## src/rtl/reg_reader_pkg.sv

```systemverilog
// reg_reader_pkg: register-file constants shared by the read and write-back sides
package reg_reader_pkg;
    localparam int DATA_W = 32;
    localparam int NREG = 8;
    localparam logic [2:0] REG_EAX = 3'd0;
    localparam logic [2:0] REG_ECX = 3'd1;
    localparam logic [2:0] REG_EDX = 3'd2;
    localparam logic [2:0] REG_EBX = 3'd3;
    localparam logic [2:0] REG_ESP = 3'd4;
    localparam logic [2:0] REG_EBP = 3'd5;
    localparam logic [2:0] REG_ESI = 3'd6;
    localparam logic [2:0] REG_EDI = 3'd7;
endpackage

```

## src/rtl/reg_reader_src_forward.sv

```systemverilog
// src_forward: one operand select with E-over-M write-back bypass
module src_forward
    import reg_reader_pkg::*;
#(
    parameter int DATA_W = reg_reader_pkg::DATA_W
) (
    input  logic              req,
    input  logic [2:0]        src,
    input  logic              reqE,
    input  logic [2:0]        dstE,
    input  logic [DATA_W-1:0] valE,
    input  logic              reqM,
    input  logic [2:0]        dstM,
    input  logic [DATA_W-1:0] valM,
    input  logic [DATA_W-1:0] q [NREG],
    output logic [DATA_W-1:0] val
);
    assign val = !req                 ? '0   :
                 (reqE && dstE == src) ? valE :
                 (reqM && dstM == src) ? valM : q[src];
endmodule

```

## src/rtl/reg_reader.sv

```systemverilog
// reg_reader: operand fetch with bypass, load-use stall and a valid/ready output slot
module reg_reader
    import reg_reader_pkg::*;
#(
    parameter int DATA_W = reg_reader_pkg::DATA_W,
    parameter int CNT_W  = 16
) (
    input  logic              clk,
    input  logic              reset,
    input  logic              in_valid,
    output logic              in_ready,
    input  logic [2:0]        srcA,
    input  logic              reqA,
    input  logic [2:0]        srcB,
    input  logic              reqB,
    input  logic [DATA_W-1:0] q_0,
    input  logic [DATA_W-1:0] q_1,
    input  logic [DATA_W-1:0] q_2,
    input  logic [DATA_W-1:0] q_3,
    input  logic [DATA_W-1:0] q_4,
    input  logic [DATA_W-1:0] q_5,
    input  logic [DATA_W-1:0] q_6,
    input  logic [DATA_W-1:0] q_7,
    input  logic [2:0]        dstE,
    input  logic              reqE,
    input  logic [DATA_W-1:0] valE,
    input  logic [2:0]        dstM,
    input  logic              reqM,
    input  logic [DATA_W-1:0] valM,
    input  logic [2:0]        ex_dst,
    input  logic              ex_load,
    input  logic              flush,
    output logic              out_valid,
    input  logic              out_ready,
    output logic [DATA_W-1:0] valA,
    output logic [DATA_W-1:0] valB,
    output logic [CNT_W-1:0]  stall_cnt
);
    logic [DATA_W-1:0] q [NREG];
    logic [DATA_W-1:0] fwd_a, fwd_b;
    logic hazard, accept;
    assign q = '{q_0, q_1, q_2, q_3, q_4, q_5, q_6, q_7};
    src_forward #(.DATA_W(DATA_W)) u_fwd_a (
        .req(reqA), .src(srcA), .reqE(reqE), .dstE(dstE), .valE(valE),
        .reqM(reqM), .dstM(dstM), .valM(valM), .q(q), .val(fwd_a)
    );
    src_forward #(.DATA_W(DATA_W)) u_fwd_b (
        .req(reqB), .src(srcB), .reqE(reqE), .dstE(dstE), .valE(valE),
        .reqM(reqM), .dstM(dstM), .valM(valM), .q(q), .val(fwd_b)
    );
    assign hazard = ex_load & ((reqA & (ex_dst == srcA)) | (reqB & (ex_dst == srcB)));
    assign in_ready = !hazard & (!out_valid | out_ready);
    assign accept = in_valid & in_ready;
    always_ff @(posedge clk) begin
        if (reset) begin
            out_valid <= 1'b0;
            valA <= '0;
            valB <= '0;
            stall_cnt <= '0;
        end else begin
            if (accept) begin
                valA <= fwd_a;
                valB <= fwd_b;
            end
            out_valid <= !flush & (accept | (out_valid & !out_ready));
            if (in_valid && hazard && !(&stall_cnt))
                stall_cnt <= stall_cnt + CNT_W'(1);
        end
    end
endmodule

```

## config.mk

```make
export PLATFORM = asap7
export DESIGN_NAME = reg_reader
export DESIGN_NICKNAME = d
export VERILOG_FILES = /design/src/rtl/reg_reader_pkg.sv /design/src/rtl/reg_reader_src_forward.sv /design/src/rtl/reg_reader.sv
export SDC_FILE = /design/constraint.sdc
export NUM_CORES = 1
export LEC_CHECK = 0
export BUFFER_PORTS_ARGS = -buffer_cell BUFx3_ASAP7_75t_R
export CAP_MARGIN = 10
export CELL_PAD_IN_SITES_DETAIL_PLACEMENT = 2
export CELL_PAD_IN_SITES_GLOBAL_PLACEMENT = 2
export CORE_MARGIN = 2
export CORE_UTILIZATION = 30
export CORNER = WC
export DETAILED_ROUTE_END_ITERATION = 10
export HOLD_SLACK_MARGIN = 2.0
export PLACE_DENSITY_LB_ADDON = 0.25
export SLEW_MARGIN = 5
export SYNTH_ARGS = -nofsm -noshare
export SYNTH_HDL_FRONTEND = slang
export SYNTH_SLANG_ARGS = --single-unit
```

## constraint.sdc

```tcl
# times in ps, capacitances in fF
create_clock -name clk -period 662 [get_ports clk]
set_clock_uncertainty 20 [all_clocks]
set_input_delay 66.2 -clock clk [delete_from_list [all_inputs] [get_ports clk]]
set_output_delay 66.2 -clock clk [all_outputs]
set_load 5 [all_outputs]
```

======== After elaboration in Yosys (flattened, before gate mapping) ========
Cells that the tools add are included.
W data, S select, Z words.
word-level totals
  bits in registers ....................... 81
  input port bits ......................... 345
  output and inout bits ................... 82
  word-level logic and storage cells ...... 49
cells by class
  bitwise logic cells ..................... 12
  $lt $le $gt $ge ......................... 2
  reduce and logical (&&, ||, !) cells .... 12
  equal/unequal tests ..................... 6
  multiplexer cells ....................... 12
  add/subtract/negate cells ............... 1
operator list
  kind                     count
  $mux W32                 10
  $bmux W32 S3             2
  $eq A3 B3 Y1             6
  $add A16 B1 Y16 const B  1
  $reduce_and A16 Y1       1
  $ge A4 B4 Y1 const B     2
  $not A3 Y4               2
  $and A1 B1 Y1            7
  $logic_and A1 B1 Y1      6
  $logic_not A1 Y1         5
  $or A1 B1 Y1             3

======== Logic depth before layout (Yosys ltp) ========
Gate-level depths: netlist of the first run.
  depth after elaboration ................. 9
  gate-level depth with buffers ........... 9
  mapped depth without buffers ............ 6

======== Modules after synthesis ========
A second synthesis of the first run with hierarchy kept.
unflattened totals
  cells, all modules ...................... 1773
  area, all modules ....................... 172.292 um^2
by module, submodules not included
  module       seq. area each (um^2)  area an instance (um^2)  times used  cells each
  src_forward  0.000                  57.970                   2           651
  reg_reader   23.620                 56.352                   1           471

======== Least setup slack after synthesis of the first run ========
OpenSTA, ideal clock, no wires.
  path kind ............................... flip-flop to flip-flop
  start ................................... register stall_cnt[4]
  end ..................................... register stall_cnt[14]
  buffers on the path ..................... 1
  arrival time ............................ 488.6 ps
  library setup time ...................... 27.6 ps
  stages on the path, launching flop included .. 8
  path slack .............................. 125.9 ps
  data required time ...................... 614.4 ps
  period minus slack after synthesis ...... 536.1 ps
  cell sequence ........................... DFFHQNx1 OR5x1 OR4x1 OR4x2 NAND2x2 OR3x1 OA211x2 BUFx2
on the way
  word-level cells in the longest chain between the ends .. 3
  elaborated cells between the ends (all ways) .. 4
  those cells by class .................... add/sub (1); reduce/logical (3)
ends and longest elaborated chain
  element                                                  RTL line          text
  start, declared                                          reg_reader.sv:37  output logic [CNT_W-1:0] stall_cnt
  start signal, assigned                                   reg_reader.sv:67  stall_cnt <= stall_cnt + CNT_W'(1);
  branches (longest 3 deep; another with $add A16 B1 Y16)  -
Several ways; the timed one is not identified.
A chain may end at the register's enable or synchronous reset.

======== Worst setup path after layout of the first run ========
  start ................................... register stall_cnt[4]
  end ..................................... register stall_cnt[8]
The elaborated chain is that of the path after synthesis.

==> impl_metrics.tcl, run 1 <==
set metrics [dict create \
    status "finished clean" \
    synth_cell_types 31 \
    antenna_cells 0 \
    finalSetupViolCount 0 \
    ant_nets 0 \
    dieArea_um2 683 \
    grt_pass1_vias 14100 \
    ctsHtreeMaxLevel 3 \
    dp_hpwl_um 5310 \
    ir_drop_uv 2590 \
    wl_per_cell_um 3.48 \
    start_util 0.305 \
    slowest_stage "DFFHQNx1" \
    tightest_slew_ps 294 \
    cts_tree "done" \
    crit_path_cell_trace "OR5x1, OR4x1, OR4x2, NAND2x2, OR3x1, AND3x1" \
    endpoint_kind "register" \
    crit_fanout 9 \
    path_clk_slew_ps 30 \
    overflow 0 \
    drc_errors 0 \
    grt_first_pass_wirelength_um 9300 \
    portBuffers 426 \
    die_y_um 26.1 \
    num_vias 15000 \
    dr.pass1.iters 4 \
    root_buffer "BUFx8" \
    grt.total_usage 0.114 \
    drv_cap 0 \
    core_area_um2 482 \
    gp_congestion 0.582 \
    synthCells 1394 \
    syn_nets 1739 \
    hold_class "input pin to register" \
    critPathArrivalTime_ps 584 \
    crit_family "simple AND/OR/NAND/NOR gates" \
    relSlewSlack 0.0813 \
    design_area_um2 188 \
    cts_resized 0 \
    crit_type "register to register" \
    dp.cells 1881 \
    rows 81 \
    startpoint_type "register" \
    final_hold_viol_count 0 \
    dpl_cell_area_um2 182 \
    yosysWarningCount 1 \
    die_w_um 26.1 \
    syn-cell-area_um2 147 \
    fin_cells 1931 \
    seq_area_frac_synth 0.161 \
    rsz0062_at_grt "false" \
    syn_to_final_growth_pct 27.8 \
    fin_setup_tns_ps 0 \
    slowest_delay_ps 103 \
    grt_max_degree 90 \
    fin_nets 2109 \
    final_max_slew_viol_count 0 \
    ys_ff_latch 81 \
    r2r_slack_ps 124 \
    numCtsBuffers 9 \
    ios 427 \
    cp_num_buf_inv 0 \
    fmax_mhz 1860 \
    clk_latency_ps 82 \
    via_per_inst 7.78 \
    synth.avg_cell_area_um2 0.105 \
    clock-sinks 81 \
    period_share 0.813 \
    wl_um 6720 \
    cts.path.max_buffers 2 \
    leakage_nw 2360 \
    drive_above_1_share 0.461 \
    cp.required_ps 708 \
    drt_iter0_markers 256 \
    p_per_area_nw_per_um2 2440 \
    period_needed_ps 538 \
]
worst min-delay path: stages:
cell and delay (ps):
BUFx2 19, BUFx3 21, INVx1 9, AND3x1 20
path summary, 6_finish.rpt:
check | start | endpoint | cells after the start
max | stall_cnt[4]$_SDFFE_PP0P_ | stall_cnt[8]$_SDFFE_PP0P_ | 6
min | flush | out_valid$_SDFF_PP0_ | 4
max reg2reg | stall_cnt[4]$_SDFFE_PP0P_ | stall_cnt[8]$_SDFFE_PP0P_ | 6
min reg2reg | valA[7]$_SDFFE_PP0P_ | valA[7]$_SDFFE_PP0P_ | 1
metal layers:
metal  global-route usage  vias up  routed length (um)
M1                      -     5575                   -
M2                  0.257     8108                2680
M3                  0.186      999                2580
M4                 0.0548      332                 774
M5                 0.0685        2                 697
M6                      0        0                   0
M7                      0        -                   0
sequential cells by signal (all words and copies together) (netlist names):
name,count
stall_cnt,16
out_valid,1
valB,32
valA,32
kinds of logic after synthesis:
logic type,count (synthesis),share of synthesized area
AOI/OAI and AO/OA,611,0.475
xor gates and xnor gates,20,0.0218
buffers and inverters,321,0.122
DFF,81,0.161
and+or+nand+nor,361,0.220
layout make-up:
| class | instances | area [um^2] |
|---|---|---|
| Clock buffer | 10 | 1.78 |
| Sequential cell | 81 | 23.6 |
| Fill cell | 3241 | 294 |
| Timing Repair Buffer | 487 | 42.7 |
| Multi-Input combinational cell | 992 | 105 |
| Tap cell | 162 | 4.72 |
| Clock inverter | 6 | 1.12 |
| Inverter | 193 | 8.47 |
synthesized netlist by cell type:
master    number  area share
AO32x1        54       0.043
NOR2x1        12      0.0071
OA211x2       78       0.062
OR5x1          3      0.0024
INVx1        193       0.057
OR2x2          1     0.00060
BUFx3          6      0.0036
DFFHQNx1      81        0.16
AND3x2         1     0.00069
OAI21x1       69       0.055
AOI22x1       64       0.063
NAND2x1      311        0.19
AND4x2         3      0.0024
OR3x1          5      0.0030
BUFx4          1     0.00069
AND3x1         3      0.0018
NOR3x1         5      0.0055
NAND2x2        1     0.00099
OR4x2          2      0.0016
OAI22x1       64       0.063
AO21x1        81       0.048
AOI21x1        4      0.0032
AOI211x1       1      0.0012
AND4x1         2      0.0014
BUFx2        120       0.060
AND2x2         8      0.0048
OR4x1          4      0.0028
XNOR2x2       12       0.013
OA21x2       196        0.14
XOR2x2         8      0.0087
BUFx6f         1     0.00099
through the flow:
stage / utilization / setup slack, ps / hold WS [ps] / total power [mW]
after CTS: 0.390 / 124 / 9.33 / 0.461
after detailed placement: 0.379 / 122 / 57.1 / 0.362
final: 0.390 / 124 / 12.1 / 0.459
after global placement: 0.379 / 129 / 56.3 / 0.360
after floorplan: - / 126 / 54.5 / 0.282
after global routing: 0.390 / 110 / 8.94 / 0.475
placed cells by master, fill, tap and decap left out, types with 2 or more instances in the layout:
cell	n
NOR2x1	12
BUFx5	5
OA21x2	196
INVx1	191
OR5x1	3
OR4x2	2
AOI22x1	64
XNOR2x2	12
BUFx2	43
BUFx6f	6
NOR3x1	5
AND2x2	8
OR3x1	5
BUFx8	9
AND3x1	3
INVx2	2
AO21x1	80
OA211x2	78
AOI21x1	4
AND4x2	3
NAND2x1	311
BUFx3	431
XOR2x2	8
AND4x1	2
OAI22x1	64
AO32x1	54
INVx6	3
DFFHQNx1	81
OAI21x1	69
BUFx10	3
OR4x1	4
power by group:
part	internal (mW)	switching, mW
Sequential	0.123	0.00469
Combinational	0.113	0.118
Clock	0.0468	0.0512
repair_timing:
action,4_1_cts,5_1_grt
setup buffers,0,0
endpoints found under the hold margin,70,0
hold buffers,34,0
No activity file was read; power rests on OpenSTA's default activity.
==> run 2, diff against run 1 <==
- CORE_UTILIZATION: 30 -> 27
- clock period: 662 -> 488 ps (I/O delays scaled with it)
==> impl_metrics.tcl, run 2 (synthesis gave the netlist of run 1 again) <==
set metrics [dict create \
    drc_errors 0 \
    dr.pass1.iters 3 \
    gp_congestion 0.585 \
    drt_iter0_markers 175 \
    grt_pass1_vias 14500 \
    internal_power_uw 429 \
    crit_type "register to register" \
    ctsHtreeMaxLevel 3 \
    switchingPower_uw 226 \
    wl_um 6830 \
    crit_path_cell_trace "OR5x1, OR4x1, OR4x2, NAND2x2, OR3x1, OA211x2" \
    relSlewSlack 0.403 \
    tightest_slew_ps 191 \
    dr_wl_m3_um 2650 \
    syn_to_final_growth_pct 31.3 \
    rows 85 \
    portBuffers 426 \
    layout_commonest_cell "BUFx3" \
    overflow 0 \
    via_per_inst 7.63 \
    numCtsBuffers 9 \
    hold_depth 4 \
    finalSetupViolCount 0 \
    final_max_slew_viol_count 0 \
    fin_setup_tns_ps 0 \
    r2r_slack_ps 12 \
    num-fill-cells 3499 \
    num_vias 15200 \
    m4_length_um 745 \
    start_util 0.275 \
    reg2reg_depth 6 \
    slowest_stage "OR4x2" \
    grt.total_usage 0.106 \
    grt_first_pass_wirelength_um 9500 \
    leakage_nw 2470 \
    ios 427 \
    rsz0062_at_grt "true" \
    antenna_cells 0 \
    root_buffer "BUFx8" \
    cp.required_ps 531 \
    wl_per_cell_um 3.44 \
    sequentialPowerShare 0.265 \
    dp_hpwl_um 5580 \
    ant_nets 0 \
    grt_max_degree 64 \
    wl_m2_um 2790 \
    startpoint_type "register" \
    slowest_delay_ps 88 \
    dieArea_um2 747 \
    fmax_mhz 2100 \
    cts_tree "done" \
    drive_above_1_share 0.475 \
    die_y_um 27.3 \
    drv_cap 0 \
    final_hold_viol_count 0 \
    hold_class "input pin to register" \
    comb_power_share 0.487 \
    core_area_um2 534 \
    ff_latch_area_um2 23.6 \
    clock-sinks 81 \
    top_regs "valA (32), valB (32), stall_cnt (16)" \
    clk_latency_ps 80 \
    final_cell_mix "441 x BUFx3, 311 x NAND2x1, 196 x OA21x2, 191 x INVx1, 81 x DFFHQNx1" \
    ir_drop_uv 2000 \
    period_share 0.975 \
    p_per_area_nw_per_um2 3410 \
    critPathArrivalTime_ps 519 \
    endpoint_kind "register" \
    period_needed_ps 476 \
    clock_power_share 0.248 \
    design_area_um2 193 \
    cts.path.max_buffers 2 \
    fin_nets 2157 \
    dpl_cell_area_um2 187 \
    cts_resized 0 \
    crit_fanout 9 \
    die_w_um 27.3 \
    status "finished clean" \
    swShare 0.344 \
    path_clk_slew_ps 26 \
    multi_input_area_um2 105 \
]
-- run 2: cell types whose count changed in the layout (fill, tap and decap cells not counted), sizes merged --
cell,previous run,this run
BUF,497,549
CKINVDC,2,0
INV,197,194
-- run 2: power by group through the flow --
stage	Clock, mW	Combinational (mW)	Sequential, mW
5_1_grt	0.170	0.335	0.175
4_1_cts	0.165	0.321	0.174
3_3_place_gp	0	0.313	0.179
2_1_floorplan	0	0.204	0.178
6_report	0.163	0.320	0.174
3_5_place_dp	0	0.317	0.180
-- run 2: layout make-up --
cell class / instances / share of cell area
Clock buffer: 14 / 0.0164
Tap cell: 170 / 0.0257
Clock inverter: 1 / 0.000378
Inverter: 193 / 0.0439
Timing Repair Buffer: 535 / 0.245
Sequential cell: 81 / 0.122
Multi-Input combinational cell: 992 / 0.546
-- run 2: final timing paths --
kind,start,endpoint
max,stall_cnt[3]$_SDFFE_PP0P_,stall_cnt[14]$_SDFFE_PP0P_
min,valE[6],valB[6]$_SDFFE_PP0P_
max reg2reg,stall_cnt[3]$_SDFFE_PP0P_,stall_cnt[14]$_SDFFE_PP0P_
min reg2reg,valB[27]$_SDFFE_PP0P_,valB[27]$_SDFFE_PP0P_
-- run 2: critical path: cells and delay by family, from the launching register on --
| kind | cells | cell delay [ps] |
|---|---|---|
| simple gates | 5 | 318 |
| flops | 1 | 82 |
| compound gates | 1 | 39 |
-- run 2: metal layers --
layer,vias up,track usage,part of all wire
M2,8222,0.243,0.41
M3,949,0.179,0.39
M4,308,0.0481,0.11
M5,4,0.0565,0.094
M6,0,0,0
M1,5670,-,-
M7,-,0,0
-- run 2: metrics by stage --
stage / std cells / utilization / setup WS, ps / hold slack [ps] / power, mW
after global routing: 1986 / 0.361 / -1.22 / 3.50 / 0.680
after detailed placement: 1935 / 0.350 / 1.16 / 57.2 / 0.496
final: 1986 / 0.361 / 12.1 / 7.37 / 0.657
after global placement: 1935 / 0.350 / 3.70 / 56.7 / 0.493
after floorplan: 1394 / - / -39.2 / 37.7 / 0.382
after CTS: 1985 / 0.361 / 5.06 / 4.08 / 0.660
-- run 2: repair_timing --
action / 4_1_cts / 5_1_grt
endpoints found under the setup margin: 0 / 4
endpoints found under the hold margin: 70 / 0
setup buffers: 0 / 1
hold buffers: 35 / 0
==> run 3, diff against run 2 <==
- CTS_BUF_LIST: unset -> BUFx16f_ASAP7_75t_R
- SYNTH_HIERARCHICAL: unset -> 1
- SYNTH_MINIMUM_KEEP_SIZE: unset -> 0
==> impl_metrics.tcl, run 3 <==
set metrics [dict create \
    ir_drop_uv 2070 \
    clock-sinks 81 \
    final_cell_mix "435 x BUFx3, 395 x AO21x1, 340 x INVx1, 199 x NOR2x1, 131 x OA21x2" \
    final_max_slew_viol_count 0 \
    numCtsBuffers 9 \
    clk_latency_ps 67 \
    endpoint_kind "register" \
    r2r_end "stall_cnt[2]$_SDFFE_PP0P_" \
    layout_commonest_cell "BUFx3" \
    cp.required_ps 517 \
    ctsHtreeMaxLevel 3 \
    synth.avg_cell_area_um2 0.0972 \
    wl_per_cell_um 3.35 \
    p_per_area_nw_per_um2 3400 \
    overflow 0 \
    dieArea_um2 856 \
    seq_area_frac_synth 0.137 \
    holdPathEnd "stall_cnt[15]$_SDFFE_PP0P_" \
    period_share 0.923 \
    wl_um 7740 \
    leakage_nw 2530 \
    relSlewSlack 0.364 \
    portBuffers 426 \
    r2r_slack_ps 38 \
    rsz0062_at_grt "false" \
    grt_pass1_vias 16500 \
    die_y_um 29.3 \
    top_regs "valA (32), valB (32), stall_cnt (16)" \
    ys_dominant_reg_cell "DFFHQNx1" \
    cts_setup_buffers 0 \
    dp_hpwl_um 6450 \
    drt_iter0_markers 481 \
    num_vias 17000 \
    totalPowerFinal_uw 706 \
    grt_max_degree 65 \
    async_flop_share 0 \
    critPathArrivalTime_ps 479 \
    die_w_um 29.3 \
    crit_fanout 7 \
    grt_first_pass_wirelength_um 10800 \
    startpoint_type "register" \
    hold_class "input pin to register" \
    syn_to_final_growth_pct 20.6 \
    syn_nets 2118 \
    yosysTopAreaCellShare 0.201 \
    antenna_cells 0 \
    synth_commonest_cells "395 x AO21x1, 342 x INVx1, 199 x NOR2x1, 154 x BUFx2, 131 x OA21x2" \
    hold_depth 3 \
    yosysWarningCount 34 \
    ios 427 \
    status "finished clean" \
    via_per_inst 7.37 \
    start_util 0.276 \
    ant_nets 0 \
    drv_cap 0 \
    synth_cell_types 37 \
    grt.total_usage 0.104 \
    reg2reg_depth 5 \
    cts_tree "done" \
    synthCells 1773 \
    final_hold_viol_count 0 \
    drc_errors 0 \
    post-synth-top-count-cell "AO21x1" \
    min-delay-start "reset" \
    r2r-start "stall_cnt[10]$_SDFFE_PP0P_" \
    fin_nets 2424 \
    post-synth-top-area-cell "AO21x1" \
    path_clk_slew_ps 16 \
    tightest_slew_ps 204 \
    drive_above_1_share 0.395 \
    ys_ff_latch 81 \
    whs_ps 23.5 \
    rows 92 \
    core_area_um2 625 \
    dr.pass1.iters 4 \
    ys_top_cells_by_area "AO21x1 20%, DFFHQNx1 14%, NOR2x1 10%" \
    root_buffer "BUFx16f" \
    period_needed_ps 450 \
    syn-cell-area_um2 172 \
    finish.utilization 0.332 \
    crit_type "register to register" \
    fmax_mhz 2220 \
    fin_setup_tns_ps 0 \
    cts.path.max_buffers 2 \
    finalSetupViolCount 0 \
    gp_congestion 0.601 \
]
run 3: cell count changes after synthesis, moves of 65 or more:
cell	change
OAI21x1	-68
INVx1	+149
NOR2x1	+187
NAND2x1	-237
OA21x2	-65
AO21x1	+314
run 3: cell type report:
| cell class | instances | area [um^2] |
|---|---|---|
| clock buffer | 9 | 2.89 |
| clock inverter | 6 | 0.350 |
| fill | 3992 | 417 |
| inverter | 342 | 15.0 |
| multi-input combinational | 1130 | 113 |
| sequential | 81 | 23.6 |
| tap | 231 | 6.74 |
| timing repair buffer | 515 | 46.4 |
run 3: worst max-delay path by stage:
stage | from | endpoint | slack, ps
2_1_floorplan | stall_cnt[3]$_SDFFE_PP0P_ | stall_cnt[6]$_SDFFE_PP0P_ | 7
3_3_place_gp | srcB[2] | valB[11]$_SDFFE_PP0P_ | 20
3_5_place_dp | srcA[0] | valA[28]$_SDFFE_PP0P_ | 20
4_1_cts | stall_cnt[4]$_SDFFE_PP0P_ | stall_cnt[2]$_SDFFE_PP0P_ | 37
5_1_grt | stall_cnt[10]$_SDFFE_PP0P_ | stall_cnt[2]$_SDFFE_PP0P_ | 27
6_report | stall_cnt[10]$_SDFFE_PP0P_ | stall_cnt[2]$_SDFFE_PP0P_ | 38
run 3: timing repair:
| item | in CTS | in global routing |
|---|---|---|
| endpoints found under the setup margin | 0 | 0 |
| endpoints found under the hold margin | 4 | 0 |
| hold buffers | 4 | 0 |
| gates resized for setup | 0 | 0 |
run 3: critical path: stages (launching register included):
cell and delay, ps:
DFFHQNx1 85, OR5x1 80, OR5x2 88, OA211x2 86
NAND2x2 28, AND3x2 43
run 3: logic make-up after synthesis:
logic type	count (synthesis)	share of synthesized area
compound gates	792	0.471
simple gates	320	0.167
buf+inv	562	0.208
xor+xnor	18	0.0174
flops	81	0.137
run 3: metrics by stage:
step           area [um^2]  worst slack, ps  instances
6_report               208             37.7       2314
5_1_grt                208             27.4       2314
4_1_cts                208             37.0       2314
3_5_place_dp           204             20.0       2295
3_3_place_gp           204             20.3       2295
2_1_floorplan          172             6.67       1773
run 3: power breakdown:
part / internal [mW] / switching, mW / leakage (nW) / total, mW
logic: 0.182 / 0.180 / 2240 / 0.365
registers: 0.172 / 0.00303 / 222 / 0.175
clock network: 0.101 / 0.0655 / 67.9 / 0.167
run 3: routing by layer:
| layer | GRT usage | vias up | wire [um] |
|---|---|---|---|
| M2 | 0.231 | 9261 | 3090 |
| M4 | 0.0512 | 317 | 864 |
| M7 | 0 | - | 0 |
| M6 | 0 | 0 | 0 |
| M5 | 0.0606 | 6 | 751 |
| M3 | 0.175 | 992 | 3040 |
| M1 | - | 6472 | - |
